==> src/rtl/fir_mac_seq_if.sv <==
// fir_mac_seq_if: sample stream, coefficient port, multiplier port and status
// of the time-multiplexed FIR sequencer, grouped into one bundle.
//   master : the environment (sample source, coefficient writer, multiplier)
//   slave  : the fir_mac_seq block
// Signals:
//   in_valid/in_ready/in_data/flush    sample input handshake and delay-line flush
//   coef_we/coef_addr/coef_wdata       coefficient write port
//   mul_en/mul_a/mul_b/mul_p           shared fractional multiplier operands/product
//   out_valid/out_data/busy            filtered sample output and status
interface fir_mac_seq_if #(
  parameter int unsigned W    = 24,
  parameter int unsigned TAPS = 16
);
  localparam int unsigned AW = $clog2(TAPS);

  logic          in_valid;
  logic          in_ready;
  logic [W-1:0]  in_data;
  logic          flush;
  logic          coef_we;
  logic [AW-1:0] coef_addr;
  logic [W-1:0]  coef_wdata;
  logic          mul_en;
  logic [W-1:0]  mul_a;
  logic [W-1:0]  mul_b;
  logic [W-1:0]  mul_p;
  logic          out_valid;
  logic [W-1:0]  out_data;
  logic          busy;

  modport master (
    output in_valid, in_data, flush, coef_we, coef_addr, coef_wdata, mul_p,
    input  in_ready, mul_en, mul_a, mul_b, out_valid, out_data, busy
  );

  modport slave (
    input  in_valid, in_data, flush, coef_we, coef_addr, coef_wdata, mul_p,
    output in_ready, mul_en, mul_a, mul_b, out_valid, out_data, busy
  );
endinterface

==> src/rtl/fir_mac_seq.sv <==
// fir_mac_seq: time-multiplexed FIR sequencer. Each accepted Q1.23 sample is
// written into a circular delay line, then TAPS sample/coefficient pairs are
// streamed to an external fractional multiplier (fixed latency MUL_LAT) and the
// returned products are summed in a W+GUARD bit accumulator. The sum is reduced
// to W bits and emitted with a one-cycle out_valid pulse.
// Ports:
//   clk    system clock, rising edge
//   reset  asynchronous active-high reset
//   bus    fir_mac_seq_if.slave (sample in, coefficient write, multiplier, result)
// Configuration macro:
//   FIR_SAT_EN  when defined, out_data clamps to 0x7FFFFF / 0x800000 on overflow;
//               when undefined, out_data is the low W bits of the accumulator.
module fir_mac_seq #(
  parameter int unsigned W       = 24,
  parameter int unsigned TAPS    = 16,
  parameter int unsigned MUL_LAT = 2,
  parameter int unsigned GUARD   = 4
) (
  input  logic           clk,
  input  logic           reset,
  fir_mac_seq_if.slave   bus
);

  localparam int unsigned AW    = $clog2(TAPS);
  localparam int unsigned ACC_W = W + GUARD;
  localparam int unsigned DW    = (MUL_LAT > 1) ? $clog2(MUL_LAT) : 1;

  typedef enum logic [1:0] {
    IDLE  = 2'd0,
    ISSUE = 2'd1,
    DRAIN = 2'd2,
    DONE  = 2'd3
  } state_t;

  state_t             state_q, state_d;
  logic [AW-1:0]      k_q, k_d;
  logic [AW-1:0]      rd_ptr_q, rd_ptr_d;
  logic [AW-1:0]      wr_ptr_q, wr_ptr_d;
  logic [DW-1:0]      drain_q, drain_d;
  logic [ACC_W-1:0]   acc_q, acc_d;
  logic [MUL_LAT-1:0] vld_q, vld_d;
  logic               in_ready_q, in_ready_d;
  logic               busy_q, busy_d;
  logic               mul_en_q, mul_en_d;
  logic [W-1:0]       mul_a_q, mul_a_d;
  logic [W-1:0]       mul_b_q, mul_b_d;
  logic               out_valid_q, out_valid_d;
  logic [W-1:0]       out_data_q, out_data_d;

  logic [W-1:0]       dline [TAPS];
  logic [W-1:0]       coef  [TAPS];

  logic               accept_c;
  logic               flush_c;
  logic [AW-1:0]      ptr_eff_c;
  logic [AW-1:0]      k_nxt_c;
  logic               prod_tag_c;
  logic [ACC_W-1:0]   prod_ext_c;
  logic [W-1:0]       quant_c;

  assign accept_c   = (state_q == IDLE) && bus.in_valid;
  assign flush_c    = (state_q == IDLE) && bus.flush;
  // A same-cycle flush moves the write slot to entry 0 before the sample lands.
  assign ptr_eff_c  = flush_c ? '0 : wr_ptr_q;
  assign k_nxt_c    = k_q + 1'b1;
  assign prod_tag_c = vld_q[MUL_LAT-1];
  assign prod_ext_c = {{GUARD{bus.mul_p[W-1]}}, bus.mul_p};

  // Reduce the accumulator to the Q1.23 output word.
`ifdef FIR_SAT_EN
  logic [GUARD:0] top_c;
  assign top_c = acc_q[ACC_W-1:W-1];

  always_comb begin
    quant_c = acc_q[W-1:0];
    if (!((top_c == '0) || (top_c == '1))) begin
      quant_c = acc_q[ACC_W-1] ? {1'b1, {(W-1){1'b0}}} : {1'b0, {(W-1){1'b1}}};
    end
  end
`else
  assign quant_c = acc_q[W-1:0];
`endif

  // Next-state and next-output logic.
  always_comb begin
    state_d     = state_q;
    k_d         = k_q;
    rd_ptr_d    = rd_ptr_q;
    wr_ptr_d    = wr_ptr_q;
    drain_d     = drain_q;
    acc_d       = acc_q;
    in_ready_d  = in_ready_q;
    busy_d      = busy_q;
    mul_en_d    = mul_en_q;
    mul_a_d     = mul_a_q;
    mul_b_d     = mul_b_q;
    out_valid_d = 1'b0;
    out_data_d  = out_data_q;
    // Valid tags follow the issued operands through the multiplier pipeline.
    vld_d       = (vld_q << 1) | MUL_LAT'(mul_en_q);

    if (((state_q == ISSUE) || (state_q == DRAIN)) && prod_tag_c) begin
      acc_d = acc_q + prod_ext_c;
    end

    unique case (state_q)
      IDLE: begin
        if (flush_c) begin
          wr_ptr_d = '0;
        end
        if (accept_c) begin
          state_d    = ISSUE;
          in_ready_d = 1'b0;
          busy_d     = 1'b1;
          acc_d      = '0;
          k_d        = '0;
          wr_ptr_d   = ptr_eff_c + 1'b1;
          rd_ptr_d   = ptr_eff_c - 1'b1;
          // Tap 0 is the sample being written, so bypass the delay line.
          mul_en_d   = 1'b1;
          mul_a_d    = bus.in_data;
          mul_b_d    = coef[0];
        end
      end
      ISSUE: begin
        if (k_q == AW'(TAPS - 1)) begin
          state_d  = DRAIN;
          mul_en_d = 1'b0;
          drain_d  = '0;
        end else begin
          k_d      = k_nxt_c;
          rd_ptr_d = rd_ptr_q - 1'b1;
          mul_a_d  = dline[rd_ptr_q];
          mul_b_d  = coef[k_nxt_c];
        end
      end
      DRAIN: begin
        if (drain_q == DW'(MUL_LAT - 1)) begin
          state_d = DONE;
        end else begin
          drain_d = drain_q + 1'b1;
        end
      end
      DONE: begin
        state_d     = IDLE;
        out_valid_d = 1'b1;
        out_data_d  = quant_c;
        in_ready_d  = 1'b1;
        busy_d      = 1'b0;
      end
      default: state_d = IDLE;
    endcase
  end

  // State and output registers.
  always_ff @(posedge clk or posedge reset) begin
    if (reset) begin
      state_q     <= IDLE;
      k_q         <= '0;
      rd_ptr_q    <= '0;
      wr_ptr_q    <= '0;
      drain_q     <= '0;
      acc_q       <= '0;
      vld_q       <= '0;
      in_ready_q  <= 1'b1;
      busy_q      <= 1'b0;
      mul_en_q    <= 1'b0;
      mul_a_q     <= '0;
      mul_b_q     <= '0;
      out_valid_q <= 1'b0;
      out_data_q  <= '0;
    end else begin
      state_q     <= state_d;
      k_q         <= k_d;
      rd_ptr_q    <= rd_ptr_d;
      wr_ptr_q    <= wr_ptr_d;
      drain_q     <= drain_d;
      acc_q       <= acc_d;
      vld_q       <= vld_d;
      in_ready_q  <= in_ready_d;
      busy_q      <= busy_d;
      mul_en_q    <= mul_en_d;
      mul_a_q     <= mul_a_d;
      mul_b_q     <= mul_b_d;
      out_valid_q <= out_valid_d;
      out_data_q  <= out_data_d;
    end
  end

  // Delay line and coefficient storage; both only change while idle.
  always_ff @(posedge clk or posedge reset) begin
    if (reset) begin
      for (int unsigned i = 0; i < TAPS; i++) begin
        dline[i] <= '0;
        coef[i]  <= '0;
      end
    end else begin
      if (flush_c) begin
        for (int unsigned i = 0; i < TAPS; i++) begin
          dline[i] <= '0;
        end
      end
      if (accept_c) begin
        dline[ptr_eff_c] <= bus.in_data;
      end
      if (bus.coef_we && (state_q == IDLE)) begin
        coef[bus.coef_addr] <= bus.coef_wdata;
      end
    end
  end

  assign bus.in_ready  = in_ready_q;
  assign bus.busy      = busy_q;
  assign bus.mul_en    = mul_en_q;
  assign bus.mul_a     = mul_a_q;
  assign bus.mul_b     = mul_b_q;
  assign bus.out_valid = out_valid_q;
  assign bus.out_data  = out_data_q;

endmodule

==> src/flat_wrapper.sv <==
// flat-port wrapper written by rule: the top's interface ports become plain ports
module fir_mac_seq_flat 
#(
  parameter int unsigned W       = 24,
  parameter int unsigned TAPS    = 16,
  parameter int unsigned MUL_LAT = 2,
  parameter int unsigned GUARD   = 4
)
  (clk, reset, bus_in_valid, bus_in_data, bus_flush, bus_coef_we, bus_coef_addr, bus_coef_wdata, bus_mul_p, bus_in_ready, bus_mul_en, bus_mul_a, bus_mul_b, bus_out_valid, bus_out_data, bus_busy);
  fir_mac_seq_if #(.W(W), .TAPS(TAPS)) bus_i ();
  input  logic clk;
  input  logic reset;
  input wire logic [$bits(bus_i.in_valid)-1:0] bus_in_valid;
  input wire logic [$bits(bus_i.in_data)-1:0] bus_in_data;
  input wire logic [$bits(bus_i.flush)-1:0] bus_flush;
  input wire logic [$bits(bus_i.coef_we)-1:0] bus_coef_we;
  input wire logic [$bits(bus_i.coef_addr)-1:0] bus_coef_addr;
  input wire logic [$bits(bus_i.coef_wdata)-1:0] bus_coef_wdata;
  input wire logic [$bits(bus_i.mul_p)-1:0] bus_mul_p;
  output wire logic [$bits(bus_i.in_ready)-1:0] bus_in_ready;
  output wire logic [$bits(bus_i.mul_en)-1:0] bus_mul_en;
  output wire logic [$bits(bus_i.mul_a)-1:0] bus_mul_a;
  output wire logic [$bits(bus_i.mul_b)-1:0] bus_mul_b;
  output wire logic [$bits(bus_i.out_valid)-1:0] bus_out_valid;
  output wire logic [$bits(bus_i.out_data)-1:0] bus_out_data;
  output wire logic [$bits(bus_i.busy)-1:0] bus_busy;
  assign bus_i.in_valid = bus_in_valid;
  assign bus_i.in_data = bus_in_data;
  assign bus_i.flush = bus_flush;
  assign bus_i.coef_we = bus_coef_we;
  assign bus_i.coef_addr = bus_coef_addr;
  assign bus_i.coef_wdata = bus_coef_wdata;
  assign bus_i.mul_p = bus_mul_p;
  assign bus_in_ready = bus_i.in_ready;
  assign bus_mul_en = bus_i.mul_en;
  assign bus_mul_a = bus_i.mul_a;
  assign bus_mul_b = bus_i.mul_b;
  assign bus_out_valid = bus_i.out_valid;
  assign bus_out_data = bus_i.out_data;
  assign bus_busy = bus_i.busy;
  fir_mac_seq #(.W(W), .TAPS(TAPS), .MUL_LAT(MUL_LAT), .GUARD(GUARD)) u_core (.clk(clk), .reset(reset), .bus(bus_i));
endmodule
==> config.mk <==
export PLATFORM = ihp-sg13g2
export DESIGN_NAME = fir_mac_seq_flat
export DESIGN_NICKNAME = d
export VERILOG_FILES = /design/src/rtl/fir_mac_seq_if.sv /design/src/rtl/fir_mac_seq.sv /design/src/flat_wrapper.sv
export SDC_FILE = /design/constraint.sdc
export NUM_CORES = 2
export LEC_CHECK = 0
export BUFFER_PORTS_ARGS = -buffer_cell sg13g2_buf_1
export CAP_MARGIN = 5
export CORE_ASPECT_RATIO = 0.6
export CORE_UTILIZATION = 50
export CTS_BUF_LIST = sg13g2_buf_16
export DETAILED_ROUTE_END_ITERATION = 12
export PLACE_DENSITY = 0.69
export SYNTH_ARGS = -nofsm -noshare
export SYNTH_HDL_FRONTEND = slang
export SYNTH_SLANG_ARGS = --single-unit
==> constraint.sdc <==
create_clock -name clk -period 20.5 [get_ports clk]
set_input_delay 3.075 -clock clk [delete_from_list [all_inputs] [get_ports clk]]
set_output_delay 3.075 -clock clk [all_outputs]
set_load 0.02 [all_outputs]
# ---- Word level (Yosys, flattened, before mapping)
# Cells that the tools add are included.
dict set report totals {
  register_bits 889
  latch_bits 0
  ramBits 0
  romBits 0
  inputBits 81
  output_inout_bits 76
  mem_count 0
}
dict set report classes {
  n_addsub 6
  multipliers 0
  div_mod_pow 0
  magnitude_cmp 6
  eq_ne 8
  shift 0
  muxes 44
  n_bitwise 5
  n_reduce_logical 16
}
# op count
set op_table {}
lappend op_table {{$bwmux W384} 2}
lappend op_table {{$mux W384} 2}
lappend op_table {{$mux W24} 10}
lappend op_table {{$bmux W24 S4} 2}
lappend op_table {{$demux W24 S4} 2}
lappend op_table {{$pmux W24 S2} 2}
lappend op_table {{$mux W28} 3}
lappend op_table {{$add A28 B28 Y28} 1}
lappend op_table {{$mux W4} 6}
lappend op_table {{$ge A5 B5 Y1 const B} 4}
lappend op_table {{$not A4 Y5} 4}
lappend op_table {{$pmux W4 S2} 2}
lappend op_table {{$lt A5 B1 Y1 const B} 2}
lappend op_table {{$reduce_and A3 Y1} 3}
lappend op_table {{$add A4 B1 Y4 const B} 2}
lappend op_table {{$pmux W1 S2} 4}
lappend op_table {{$pmux W2 S4} 1}
lappend op_table {{$sub A4 B1 Y4 const B} 2}
lappend op_table {{$logic_and A1 B1 Y1} 6}
lappend op_table {{$mux W2} 3}
lappend op_table {{$reduce_bool A2 Y1} 3}
lappend op_table {{$mux W1} 5}
lappend op_table {{$eq A2 B2 Y1 const B} 2}
lappend op_table {{$eq A4 B4 Y1 const B} 1}
lappend op_table {{other kinds (8)} 11}

# ---- Logic depth before layout (Yosys ltp)
dict set report logic_depth {
  depth_word 10
  ltp_mapped 15
}

# ---- Worst setup path after synthesis
# No wires, ideal clock.
dict set report synth_timing {
  kind {input to register}
  from {input port bus_mul_p[13]}
  to {register u_core.acc_q[23]}
  arrival_time_ps 4460
  path_slack_ps 15919
  cell_stages 14
  path_buffers 4
  cell_sequence {buf_4 > a21oi_1 > a21oi_1 > a21o_1 > buf_1 > nor4_1 > nand3_1 > buf_2 > a22oi_1 > buf_4 > nor4_1 > or2_1 > nor4_1 > mux2_1}
}
dict set report synth_between {
  elab_chain_cells 4
}
# element line
set synth_rtl {}
lappend synth_rtl {{from (decl)} flat_wrapper.sv:19} ;# input wire logic [$bits(bus_i.mul_p)-1:0] bus_mul_p;
lappend synth_rtl {{$add A28 B28 Y28 *} fir_mac_seq.sv:103} ;# acc_d = acc_q + prod_ext_c;
lappend synth_rtl {{$mux W28 *} fir_mac_seq.sv:102} ;# if (((state_q == ISSUE) || (state_q == DRAIN)) && prod_tag_c) begin
lappend synth_rtl {{$mux W28} fir_mac_seq.sv:111} ;# if (accept_c) begin
lappend synth_rtl {{$mux W28 *} fir_mac_seq.sv:106} ;# unique case (state_q)
lappend synth_rtl {{via u_core.acc_d[23]} fir_mac_seq.sv:40} ;# logic [ACC_W-1:0] acc_q, acc_d;
lappend synth_rtl {{to (signal assigned)} fir_mac_seq.sv:163} ;# acc_q <= '0;
lappend synth_rtl {{to (signal assigned)} fir_mac_seq.sv:178} ;# acc_q <= acc_d;
lappend synth_rtl {{to (decl)} fir_mac_seq.sv:40}
# The timed path passes the listed nets; every way through them passes the cells marked *.
# A chain may end at the register's enable or synchronous reset.

==> impl_metrics.py <==
metrics = {
    "routing": {
        "viasPerCell": 7.02,
        "detail-route-antenna-nets": 0,
        "wire_per_inst_um": 37.2,
        "drt-initial-drc-count": 1412,
        "num_vias": 29200,
        "drt_pass1_iterations": 5,
        "drc": 0,
        "totalWireLength_um": 155000,
    },
    "cts": {
        "cts_resized": 0,
        "clkLatencyLatePin_ns": 0.37,
        "cts_tree": "done",
        "h-tree-depth": 4,
        "cts_setup_buffers": 0,
        "clk_path_buf_depth": 3,
        "cts_sinks": 885,
        "numCtsBuffers": 128,
        "holdBufCountCts": 0,
        "clk_pin_slew_ns": 0.02,
        "cts_root_buf": "buf_16",
    },
    "die": {
        "io_pins": 157,
        "coreArea_sq_um": 154000,
        "taps": 0,
        "dieArea_sq_um": 186000,
        "start_util_pct": 50.6,
        "row_count": 80,
        "die_w_um": 545,
        "fp.dieH_um": 341,
    },
    "place": {
        "dp_hpwl_um": 116000,
        "finalWeightedCongestion": 0.466,
        "portBuffers": 156,
        "dpl-instance-area_sq_um": 79700,
    },
    "layout": {
        "design_area_sq_um": 85600,
        "nets": 4235,
        "area_growth_syn_to_layout_pct": 9.83,
        "drive_gt1_share_pct": 3.47,
    },
    "worst_setup_path": {
        "arrival_ns": 5.25,
        "worstReg2RegEnd": "u_core.bus.mul_b[17]$_DFFE_PP0P_",
        "crit_required_ns": 20.67,
        "start_kind": "input pin",
        "r2r_slack_ns": 17.48,
        "worstSetupPathType": "input pin to async pin",
        "end_kind": "async pin",
        "worstRegToRegCells": 10,
        "critPathMaxFanout": 8,
        "startpoint": "reset",
        "rr_startpoint": "u_core.k_q[1]$_DFFE_PP0P_",
        "endpoint": "u_core.dline[257]$_DFF_PP0_",
    },
    "sta": {
        "hold_viol": 0,
        "finalSetupTns_ns": 0,
        "rsz0062_at_grt": "no",
        "clock_skew_ns": 0.0188,
        "setup_viol": 0,
        "worstMarginPinSlew_ns": 0.705,
        "slew_violations": 0,
        "drv_fanout": 1,
        "max_slew_margin_pct": 71.9,
        "post-route-min-period_ns": 5.07,
        "finalCritPeriodShare_pct": 24.7,
        "max_freq_mhz": 197,
    },
    "global_route": {
        "grt_max_degree": 17,
        "grt_pass1_wl_um": 234000,
        "grt_overflow": 0,
        "antenna_found_initial": 2,
        "grt_use_total_pct": 10.6,
        "grt_pass1_vias": 31300,
    },
    "synthesis": {
        "synthTopCellsByCount": "885 x dfrbpq_1, 565 x nand2_1, 485 x o21ai_1",
        "yosysSeqAreaShare_pct": 55.6,
        "synth.most_common_cell": "dfrbpq_1",
        "yosysWarnings": 1,
        "yosysTopAreaCellShare_pct": 55.6,
        "syn_area_per_cell_sq_um": 20.9,
        "ys_top_cells_by_area": "dfrbpq_1 56%, mux2_1 11%, mux4_1 9.8%",
        "yosysUniqueCellTypes": 36,
        "synthesis.area_sq_um": 77900,
        "synth_cells": 3721,
        "synthFlopType": "dfrbpq_1",
        "yosys.area.top_type": "dfrbpq_1",
        "ys_ff_latch": 885,
        "syn_nets": 3802,
    },
    "min_path": {
        "hold_class": "register to register",
    },
    "pwr": {
        "p_leak_uw": 4.85,
        "power_uw": 6080,
        "p_per_area_nw_per_um2": 71.0,
        "peakVddDrop_v": 0.000953,
    },
    "flow_run": {
        "drv_cap": 0,
    },
    "status": {
        "status": "finished with violations",
        "violations": "fanout limit",
    },
}
-- per-stage QoR --
step,hold WS (ns),utilization (%),worst slack (ns),instances
finish,0.192,55.6,15.43,4155
global route,0.194,55.6,15.29,4155
CTS,0.194,55.6,15.45,4154
detailed placement,0.186,51.8,15.03,4024
global placement,0.185,51.8,15.10,4024
floorplan,0.184,-,2.39,3721
-- power by group --
group / internal, uW / switching (uW)
Clock: 913 / 508
Sequential: 2940 / 162
Combinational: 842 / 712
Total: 4690 / 1380
-- critical path: stages --
cell   delay, ns
buf_1       0.06
inv_1       0.08
buf_1       0.25
buf_1       0.24
buf_1       0.24
buf_1       0.19
buf_1       0.19
buf_1       0.24
buf_1       0.23
buf_1       0.21
buf_1       0.25
-- worst min-delay path by stage --
stage / from / to / depth (start not counted)
after floorplan: u_core.vld_q[0]$_DFF_PP0_ / u_core.vld_q[1]$_DFF_PP0_ / 0
after global placement: u_core.vld_q[0]$_DFF_PP0_ / u_core.vld_q[1]$_DFF_PP0_ / 0
after detailed placement: u_core.vld_q[0]$_DFF_PP0_ / u_core.vld_q[1]$_DFF_PP0_ / 0
after CTS: u_core.vld_q[0]$_DFF_PP0_ / u_core.vld_q[1]$_DFF_PP0_ / 0
after global routing: u_core.vld_q[0]$_DFF_PP0_ / u_core.vld_q[1]$_DFF_PP0_ / 0
final: u_core.vld_q[0]$_DFF_PP0_ / u_core.vld_q[1]$_DFF_PP0_ / 0
-- sequential cells by signal, summed over array words and instances, names as in the netlist --
name / count
u_core.coef: 384
u_core.dline: 384
u_core.acc_q: 24
u_core.bus.mul_a: 24
u_core.bus.mul_b: 24
u_core.bus.out_data: 24
u_core.k_q: 4
u_core.rd_ptr_q: 4
u_core.wr_ptr_q: 4
u_core.state_q: 2
u_core.vld_q: 2
u_core.bus.busy: 1
u_core.bus.in_ready: 1
u_core.bus.mul_en: 1
u_core.bus.out_valid: 1
u_core.drain_q: 1
-- cell usage in the layout (no fill, tap or decap), drive strengths merged --
| cell | instances |
|---|---|
| a21o | 40 |
| a21oi | 40 |
| a221oi | 10 |
| a22oi | 14 |
| and2 | 16 |
| and3 | 2 |
| and4 | 1 |
| antennanp | 1 |
| buf | 853 |
| dfrbpq | 885 |
| inv | 67 |
| mux2 | 476 |
| mux4 | 200 |
| nand2 | 566 |
| nand2b | 15 |
| nand3 | 188 |
| nand3b | 7 |
| nand4 | 8 |
| nor2 | 152 |
| nor2b | 11 |
| nor3 | 29 |
| nor4 | 22 |
| o21ai | 485 |
| or2 | 14 |
| or3 | 14 |
| xnor2 | 28 |
| xor2 | 11 |
-- layout make-up --
cell class	instances	area (sq um)
multi-input cells	2349	30800
inverters	66	367
repair buffers	724	5250
clock inverters	1	10.9
clock buffers	129	5850
diodes	1	5.44
fillers	7758	68400
flip-flops and latches	885	43400
-- cell families after synthesis --
family	Yosys count	synth area share, %
xor gates and xnor gates	39	0.726
buffers and inverters	487	4.91
muxes	676	20.9
DFF	885	55.6
AOI/OAI and AO/OA	589	7.16
and+or+nand+nor	1045	10.7
-- per-layer routing --
metal   global-route usage, %  wire length, um
Metal2                   22.1            70800
Metal4                  0.247             2940
Metal3                   20.2            80800
Metal5                      0               14
Power figures use the tool's default switching activity.
